--- config.mk ---
export PLATFORM = ihp-sg13g2
export DESIGN_NAME = mem_arbiter
export DESIGN_NICKNAME = d
export VERILOG_FILES = /design/src/rtl/arb_pkg.sv /design/src/rtl/mem_lane_align.sv /design/src/rtl/mem_arbiter.sv
export SDC_FILE = /design/constraint.sdc
export NUM_CORES = 1
export LEC_CHECK = 0
export BUFFER_PORTS_ARGS = -buffer_cell sg13g2_buf_2
export CAP_MARGIN = 0
export CORE_MARGIN = 25
export CORE_UTILIZATION = 51
export DETAILED_ROUTE_END_ITERATION = 8
export PLACE_DENSITY = 0.92
export SETUP_SLACK_MARGIN = 0.15
export SYNTH_ARGS = -nofsm -noshare
export SYNTH_HDL_FRONTEND = slang
export SYNTH_SLANG_ARGS = --single-unit
--- constraint.sdc ---
create_clock -name clk -period 1.8 [get_ports clk]
set_input_delay 0.36 -clock clk [delete_from_list [all_inputs] [get_ports clk]]
set_output_delay 0.36 -clock clk [all_outputs]
set_load 0.005 [all_outputs]
--- src/rtl/arb_pkg.sv ---
// Shared FSM encoding, access-size codes and alignment helper for mem_arbiter.
package arb_pkg;

  typedef enum logic [1:0] {
    ST_IDLE  = 2'd0,
    ST_ISSUE = 2'd1,
    ST_WAIT  = 2'd2,
    ST_DONE  = 2'd3
  } arbState_t;

  localparam logic [1:0] SZ_BYTE = 2'b00;
  localparam logic [1:0] SZ_HALF = 2'b01;
  localparam logic [1:0] SZ_WORD = 2'b10;

  // Width of the memory latency counter; MEM_LAT must fit in it.
  localparam int LAT_W = 8;

  function automatic logic isMisaligned(input logic [1:0] size, input logic [1:0] addrLo);
    case (size)
      SZ_BYTE: return 1'b0;
      SZ_HALF: return addrLo[0];
      SZ_WORD: return |addrLo;
      default: return 1'b1;
    endcase
  endfunction

endpackage

--- src/rtl/mem_lane_align.sv ---
// Byte-enable and lane-replicated write data generation from access size and low address bits.
module mem_lane_align
  import arb_pkg::*;
#(
  parameter int WIDTH = 32
) (
  input  logic [1:0]         size,
  input  logic [1:0]         addrLo,
  input  logic [WIDTH-1:0]   wdata,
  output logic [WIDTH/8-1:0] be,
  output logic [WIDTH-1:0]   wdataRep,
  output logic               misaligned
);

  localparam int BE_W = WIDTH / 8;

  always_comb begin
    be       = '0;
    wdataRep = wdata;
    case (size)
      SZ_BYTE: begin
        be       = BE_W'(1) << addrLo;
        wdataRep = {(WIDTH/8){wdata[7:0]}};
      end
      SZ_HALF: begin
        be       = BE_W'(3) << addrLo;
        wdataRep = {(WIDTH/16){wdata[15:0]}};
      end
      SZ_WORD: be = '1;
      default: be = '0;
    endcase
  end

  assign misaligned = isMisaligned(size, addrLo);

endmodule

--- src/rtl/mem_arbiter.sv ---
// Serialises core (m0) and loader (m1) accesses onto one single-port memory.
// Define ARB_ROUND_ROBIN_EN for round-robin tie-break; otherwise m0 has fixed priority.
module mem_arbiter
  import arb_pkg::*;
#(
  parameter int WIDTH   = 32,
  parameter int ADDR_W  = 32,
  parameter int MEM_LAT = 1
) (
  input  logic                 clk,
  input  logic                 reset,
  input  logic                 m0_req,
  input  logic                 m0_we,
  input  logic [1:0]           m0_size,
  input  logic [ADDR_W-1:0]    m0_addr,
  input  logic [WIDTH-1:0]     m0_wdata,
  output logic                 m0_ack,
  output logic                 m0_err,
  output logic [WIDTH-1:0]     m0_rdata,
  input  logic                 m1_req,
  input  logic                 m1_we,
  input  logic [1:0]           m1_size,
  input  logic [ADDR_W-1:0]    m1_addr,
  input  logic [WIDTH-1:0]     m1_wdata,
  output logic                 m1_ack,
  output logic                 m1_err,
  output logic [WIDTH-1:0]     m1_rdata,
  output logic                 mem_en,
  output logic                 mem_we,
  output logic [WIDTH/8-1:0]   mem_be,
  output logic [ADDR_W-1:0]    mem_addr,
  output logic [WIDTH-1:0]     mem_wdata,
  input  logic [WIDTH-1:0]     mem_rdata,
  output logic                 busy,
  output logic                 grant_id
);

  localparam int BE_W = WIDTH / 8;

  arbState_t         state;
  logic [LAT_W-1:0]  latCnt;
  logic              grantId;
  logic              ackReg;
  logic              errReg;
  logic [WIDTH-1:0]  rdataReg;
`ifdef ARB_ROUND_ROBIN_EN
  logic              lastGrant;
`endif

  logic              latWe;
  logic [1:0]        latSize;
  logic [ADDR_W-1:0] latAddr;
  logic [WIDTH-1:0]  latWdata;

  logic              anyReq;
  logic              winner;
  logic              winWe;
  logic [1:0]        winSize;
  logic [ADDR_W-1:0] winAddr;
  logic [WIDTH-1:0]  winWdata;

  logic [BE_W-1:0]   alignBe;
  logic [WIDTH-1:0]  alignWdata;
  logic              alignMis;
  logic              issueEn;

  assign anyReq = m0_req | m1_req;

  always_comb begin
`ifdef ARB_ROUND_ROBIN_EN
    winner = (m0_req && m1_req) ? ~lastGrant : ~m0_req;
`else
    winner = ~m0_req;
`endif
  end

  assign winWe    = winner ? m1_we    : m0_we;
  assign winSize  = winner ? m1_size  : m0_size;
  assign winAddr  = winner ? m1_addr  : m0_addr;
  assign winWdata = winner ? m1_wdata : m0_wdata;

  always_ff @(posedge clk) begin
    if (reset) begin
      state    <= ST_IDLE;
      latCnt   <= '0;
      grantId  <= 1'b0;
      ackReg   <= 1'b0;
      errReg   <= 1'b0;
      rdataReg <= '0;
`ifdef ARB_ROUND_ROBIN_EN
      lastGrant <= 1'b1;
`endif
    end else begin
      ackReg <= 1'b0;
      errReg <= 1'b0;
      case (state)
        ST_IDLE: begin
          if (anyReq) begin
            grantId <= winner;
`ifdef ARB_ROUND_ROBIN_EN
            lastGrant <= winner;
`endif
            // Misaligned requests complete immediately with no memory access.
            if (isMisaligned(winSize, winAddr[1:0])) begin
              state  <= ST_DONE;
              ackReg <= 1'b1;
              errReg <= 1'b1;
            end else begin
              state <= ST_ISSUE;
            end
          end
        end
        ST_ISSUE: begin
          latCnt <= LAT_W'(MEM_LAT);
          state  <= ST_WAIT;
        end
        ST_WAIT: begin
          if (latCnt == LAT_W'(1)) begin
            if (!latWe) rdataReg <= mem_rdata;
            ackReg <= 1'b1;
            state  <= ST_DONE;
          end else begin
            latCnt <= latCnt - LAT_W'(1);
          end
        end
        ST_DONE: state <= ST_IDLE;
        default: state <= ST_IDLE;
      endcase
    end
  end

  // Request fields are captured once at grant; later changes are ignored.
  always_ff @(posedge clk) begin
    if (state == ST_IDLE && anyReq) begin
      latWe    <= winWe;
      latSize  <= winSize;
      latAddr  <= winAddr;
      latWdata <= winWdata;
    end
  end

  mem_lane_align #(.WIDTH(WIDTH)) uAlign (
    .size       (latSize),
    .addrLo     (latAddr[1:0]),
    .wdata      (latWdata),
    .be         (alignBe),
    .wdataRep   (alignWdata),
    .misaligned (alignMis)
  );

  assign issueEn   = (state == ST_ISSUE) && !alignMis;
  assign mem_en    = issueEn;
  assign mem_we    = issueEn & latWe;
  assign mem_be    = issueEn ? alignBe : '0;
  assign mem_addr  = issueEn ? {latAddr[ADDR_W-1:2], 2'b00} : '0;
  assign mem_wdata = issueEn ? alignWdata : '0;

  assign busy     = (state != ST_IDLE);
  assign grant_id = grantId;

  assign m0_ack   = ackReg & ~grantId;
  assign m1_ack   = ackReg &  grantId;
  assign m0_err   = errReg & ~grantId;
  assign m1_err   = errReg &  grantId;
  assign m0_rdata = m0_ack ? rdataReg : '0;
  assign m1_rdata = m1_ack ? rdataReg : '0;

endmodule

==> results of run 1 <==
worst min-delay path, cell delays in order:
cell,delay (ns)
buf_2,0.06
a21oi_1,0.07
nor2b_1,0.04
power breakdown:
| group | switching, mW | total [mW] | internal (mW) |
|---|---|---|---|
| clock network | 0.670 | 2.00 | 1.33 |
| registers | 0.343 | 4.52 | 4.17 |
| logic | 1.02 | 2.02 | 1.01 |
| total | 2.03 | 8.54 | 6.51 |
per-layer routing:
| metal | vias up | global-route usage (%) |
|---|---|---|
| Metal4 | 0 | 0.6574 |
| Metal2 | 3030 | 24.42 |
| Metal5 | - | 0 |
| Metal1 | 3682 | - |
| Metal3 | 168 | 17.75 |
path summary, 6_finish.rpt:
| check | slack, ns | cells after the start | to | from |
|---|---|---|---|---|
| min | 0.27 | 3 | grant_id$_SDFFE_PP0P_ | m1_req |
| max | 0.18 | 7 | mem_wdata[22] | latSize[0]$_DFFE_PP_ |
| min reg2reg | 0.30 | 2 | latAddr[20]$_DFFE_PP_ | latAddr[20]$_DFFE_PP_ |
| max reg2reg | 0.30 | 5 | rdataReg[4]$_SDFFE_PP0P_ | latCnt[1]$_SDFFE_PP0P_ |
per-stage QoR:
stage | instance area, um^2 | utilization (%) | setup WS, ns | hold WS [ns]
finish | 17220 | 73.48 | 0.1754 | 0.2703
global placement | 16100 | 68.66 | 0.1997 | 0.2904
global route | 17220 | 73.48 | 0.1137 | 0.2549
floorplan | 13190 | - | 0.5041 | 0.2793
CTS | 16950 | 72.29 | 0.1606 | 0.2469
detailed placement | 16110 | 68.72 | 0.06977 | 0.2955
registers in the layout, summed over array words and instances, names as in the netlist:
signal	count
latWdata	32
ackReg	1
latCnt	8
state	2
errReg	1
grant_id	1
rdataReg	32
latWe	1
latSize	2
latAddr	32
placed cells by master (no fill, tap or decap), types with 2 or more instances in the layout:
cell type,count
a21o_1,4
mux2_2,2
nand2_1,23
nor3_2,3
buf_2,325
buf_8,10
nor3_1,5
nor2b_1,147
tielo,2
a21oi_2,4
a21oi_1,150
and2_1,107
inv_1,7
nor4_1,7
nor2_2,10
tiehi,112
nand3_1,8
or2_2,2
o21ai_1,17
nor2_1,82
mux2_1,45
dfrbpq_2,2
buf_16,18
or2_1,3
nand2b_1,12
buf_4,5
a22oi_1,6
buf_1,78
dfrbpq_1,110
repair_timing:
| action | in CTS | in global routing |
|---|---|---|
| pin swaps | 1 | 3 |
| setup buffers | 3 | 6 |
| setup endpoints to repair | 66 | 80 |
| resized for setup | 20 | 37 |
| cloned | 0 | 0 |
layout make-up:
cell class	instances	share of cell area, %
multi-input combinational	644	36.06
timing repair buffer	419	22.59
inverter	8	0.3266
tie	114	4.804
sequential	112	31.88
clock buffer	17	4.351
kinds of logic after synthesis:
kind of cell | share of synthesized area [%]
AOI/OAI and AO/OA | 13.58
buffers and inverters | 5.950
DFF | 44.31
muxes | 6.917
other | 0.1172
and+or+nand+nor | 29.12
==> flow_summary.yaml, run 1 <==
worst_setup_path:
  path_max_fanout: 6
  path_buf_inv: 3
  critPathSlowestCell: "dfrbpq_2"
  cp.arrival_ns: 1.26
  end_kind: "output port"
  criticalPathCategory: "reg2out"
  slowest_delay_ns: 0.20
  required_ns: 1.44
  crit_path_start_kind: "flop"
  crit_chain: "o21ai_1, a21oi_1, or2_2, buf_8, buf_4, nor2_1, buf_2"
  critical-path-top-delay-family: "buffers and inverters"
power_and_ir_drop:
  ir_worst_vdd_mv: 6.624
  p_leak_nw: 533.5
  finalPower_mw: 8.540
  powerDensity_mw_per_mm2: 495.8
timing:
  hold_viol_final: 0
  fin_crit_sh_pct: 90.26
  final.min_clock_period_ns: 1.625
  fmaxAchievable_mhz: 615.5
  drv_fanout: 1
  maxSlewViolCount: 0
  worst_slew_pin_slew_ns: 0.4147
  worst_clock_skew_ns: 0.005887
  setup_viol: 0
  rsz0062_at_grt: "true"
  slew_headroom_pct: 83.46
  fin_setup_tns_ns: 0
place:
  place.gp.congestion: 0.6151
  dp_hpwl_um: 28870
  io_buffers: 307
  dp.cells: 1288
finish:
  antenna_cells: 0
  multi_input_area_mm2: 0.006211
  ff_latch_area_mm2: 0.005490
  finalNetCount: 1486
  syn2layout_area_growth_pct: 39.11
  stdcell_count: 1314
  nFillCells: 1015
  drive_gt1_share_pct: 29.22
global_route:
  grt_max_degree: 17
  antenna_found_initial: 0
  track_usage_pct: 10.52
  grt_pass1_vias: 7068
  grt_first_pass_wirelength_um: 49950
  grt.overflow.total: 0
route:
  drt_wl_total_um: 34440
  viasPerCell: 5.236
  ant_nets: 0
  routedWlPerCell_um: 26.21
  metal3_length_um: 15770
  wl_metal2_um: 17370
  drc: 0
  drtPass1Iterations: 4
  top_layer_used: "Metal4"
  initialDrtViolationCount: 372
  wl_metal4_um: 1298
  vias: 6880
synth:
  yosysWarnings: 1
  yosysTopAreaCellShare_pct: 44.31
  syn_inst: 844
  syn_area_mm2: 0.01238
  ys_types: 30
  syn-mean-instance-area_um2: 14.67
  ys_ff_latch: 112
  synth.most_common_cell: "a21oi_1"
  synth_commonest_cells: "a21oi_1, nor2b_1, dfrbpq_1, and2_1, nor2_1"
  synthTopCellsByArea: "dfrbpq_1, a21oi_1, nor2b_1"
  synth_top_area_cell: "dfrbpq_1"
  synth_ff_type: "dfrbpq_1"
  yosysSeqAreaShare_pct: 44.31
die:
  dieWidth_um: 205.8
  dieArea_mm2: 0.04236
  rows: 40
  io_pins: 310
  core_mm2: 0.02344
  fp.dieH_um: 205.8
  tap_cells: 0
  initial_core_util_pct: 52.82
hold_path:
  min_path_type: "in2reg"
flow_run:
  cap_viol_max_count: 0
clock_tree:
  clockBufferDepth: 2
  postCtsHoldBufs: 0
  h-tree-depth: 4
  path_clk_slew_ns: 0.03
  clock-sinks: 112
  clock_latency_ns: 0.30
  cts-root-buf: "buf_8"
  cts_tree: "built"
  cts_buffers: 17
run_status:
  violations: "fanout limit"
  status: "finished with violations"
(Power assumes the default switching activity.)
==> run 2: changes to the inputs <==
- CELL_PAD_IN_SITES_DETAIL_PLACEMENT: not set -> 2
- CELL_PAD_IN_SITES_GLOBAL_PLACEMENT: not set -> 2
- CORE_UTILIZATION: 51 -> 28
- PLACE_DENSITY: 0.92 -> 0.88
- SYNTH_HIERARCHICAL: not set -> 1
- clock period: 1.8 -> 1.45 ns (I/O delays scaled with it)
==> flow_summary.yaml, run 2 <==
run_status:
  status: "finished with violations"
  violations: "fanout limit, setup timing"
place:
  placedInstanceArea_mm2: 0.01617
  dp_hpwl_um: 35010
  place.gp.congestion: 0.5857
  io_buffers: 307
finish:
  final_area_mm2: 0.01774
  drive_gt1_share_pct: 31.43
  finalNetCount: 1483
  antenna_cells: 0
  syn2layout_area_growth_pct: 40.20
  top_regs: "latAddr x32, latWdata x32, rdataReg x32"
  nFillCells: 3000
  final_common_cell: "buf_2"
  final_cell_mix: "buf_2, a21oi_1, and2_1"
route:
  drc: 0
  initialDrtViolationCount: 287
  viasPerCell: 5.191
  wl_metal2_um: 22490
  drt_wl_total_um: 41680
  vias: 6805
  ant_nets: 0
  wl_metal4_um: 483
  routedWlPerCell_um: 31.79
  metal3_length_um: 18700
  drtPass1Iterations: 4
die:
  rows: 55
  dieWidth_um: 262.6
  io_pins: 310
  initial_core_util_pct: 28.69
  core_mm2: 0.04411
  tap_cells: 0
  fp.dieH_um: 262.6
  dieArea_mm2: 0.06896
timing:
  worst_clock_skew_ns: 0.003400
  fmaxAchievable_mhz: 671.1
  maxSlewViolCount: 0
  setup_ws_ns: -0.04009
  worst_slew_pin_slew_ns: 0.2046
  fin_setup_tns_ns: -0.9017
  drv_fanout: 1
  hold_viol_final: 0
  setup_viol: 54
  slew_headroom_pct: 91.84
  fin_crit_sh_pct: 102.8
  final.min_clock_period_ns: 1.490
  rsz0062_at_grt: "true"
worst_setup_path:
  startpoint: "latAddr[0]$_DFFE_PP_"
  cp_common_cell: "buf_8"
  critical-path-top-delay-family: "buffers and inverters"
  end_kind: "output port"
  path_max_fanout: 8
  criticalPathCategory: "reg2out"
  cp.arrival_ns: 1.20
  crit_chain: "o21ai_1, a22oi_1, nor2_2, buf_8, buf_8, and2_1, buf_2"
  r2r_setup_slack_ns: 0.24
  required_ns: 1.16
  crit_path_start_kind: "flop"
  critPathSlowestCell: "dfrbpq_2"
  slowest_delay_ns: 0.19
  r2r-start: "state[1]$_SDFFE_PP0P_"
  path_buf_inv: 3
hold_path:
  worstHoldStart: "m1_req"
  min_path_type: "in2reg"
clock_tree:
  clock-sinks: 112
  cts_tree: "built"
  cts-root-buf: "buf_8"
  path_clk_slew_ns: 0.03
  clock_latency_ns: 0.30
  clockBufferDepth: 2
  h-tree-depth: 4
  cts_buffers: 17
  postCtsHoldBufs: 0
synth:
  ys_ff_latch: 112
  synth_commonest_cells: "a21oi_1, and2_1, nor2b_1, dfrbpq_1, nor2_1"
  synthTopCellsByArea: "dfrbpq_1, a21oi_1, and2_1"
  syn-mean-instance-area_um2: 15.27
  ys_types: 35
  yosysSeqAreaShare_pct: 43.36
  syn_area_mm2: 0.01266
  yosysTopAreaCellShare_pct: 43.36
  yosysWarnings: 4
  synth_top_area_cell: "dfrbpq_1"
  syn_inst: 829
  synth_ff_type: "dfrbpq_1"
  synth.most_common_cell: "a21oi_1"
flow_run:
  cap_viol_max_count: 0
global_route:
  grt_pass1_vias: 7531
  grt_max_degree: 17
  antenna_found_initial: 0
  grt.overflow.total: 0
  grt_first_pass_wirelength_um: 59560
  track_usage_pct: 7.741
power_and_ir_drop:
  powerDensity_mw_per_mm2: 620.3
  ir_worst_vdd_mv: 12.28
  p_leak_nw: 1749
[run 2: changes by cell type after synthesis, moves of 9 or more]
| cell | delta |
|---|---|
| nor2_1 | -16 |
| nand2_1 | -12 |
| nor2b_1 | -14 |
| mux2_1 | +9 |
| buf_2 | +10 |
| nand2b_1 | -10 |
| buf_1 | -24 |
| and2_1 | +35 |
[run 2: repair_timing]
action	CTS	global route
setup endpoints to repair	156	205
setup buffers	10	8
gates resized for setup	83	26
pin swaps	7	4
[run 2: cell type report]
type | instances | area [um^2] | area share (%)
flip-flops and latches | 112 | 5498 | 30.98
tie cells | 114 | 827.4 | 4.663
clock buffers | 17 | 749.3 | 4.223
inverters | 7 | 43.55 | 0.2454
repair buffers | 435 | 4502 | 25.37
multi-input cells | 626 | 6124 | 34.51
[run 2: tightest hold or removal path, stage by stage]
cell and delay [ns]:
buf_2 0.07, a21oi_1 0.07, nor2b_1 0.03
[run 2: path summary, 6_finish.rpt]
| kind | end | cells past startpoint |
|---|---|---|
| worst max-delay path | mem_be[2] | 7 |
| worst min-delay path | grant_id$_SDFFE_PP0P_ | 3 |
| worst max register to register | latAddr[26]$_DFFE_PP_ | 9 |
| worst min register to register | latWdata[27]$_DFFE_PP_ | 2 |
[run 2: per-stage QoR]
step           power (mW)  util, %  hold WS, ns  worst slack [ns]  cells
2_1_floorplan       7.225        -       0.2804            0.2197    941
3_3_place_gp        7.981    36.66       0.2930            0.1051   1276
3_5_place_dp        8.103    36.66       0.2978           0.02523   1276
4_1_cts             11.00    39.66       0.1782          -0.06411   1303
5_1_grt             11.58    40.23       0.1847           -0.1415   1311
6_report            11.01    40.23       0.1991          -0.04009   1311
[run 2: logic make-up (layout without fill, tap and decap cells)]
family	Yosys count	in the layout	share of synthesized area, %
simple gates	394	394	27.34
other cells	2	114	0.1147
mux	57	57	8.215
compound gates	175	175	12.72
buf+inv	89	459	8.258
flops	112	112	43.36
[run 2: layer usage]
metal | vias to the layer above | global-route usage (%) | share of wire [%]
Metal2 | 3115 | 19.24 | 54
Metal3 | 42 | 12.42 | 45
Metal1 | 3648 | - | -
Metal5 | - | 0 | 0
Metal4 | 0 | 0 | 1.2
[run 2: power by group]
part           switching [mW]  internal [mW]
clock network           0.916           1.65
registers               0.427           5.21
logic                    1.36           1.45
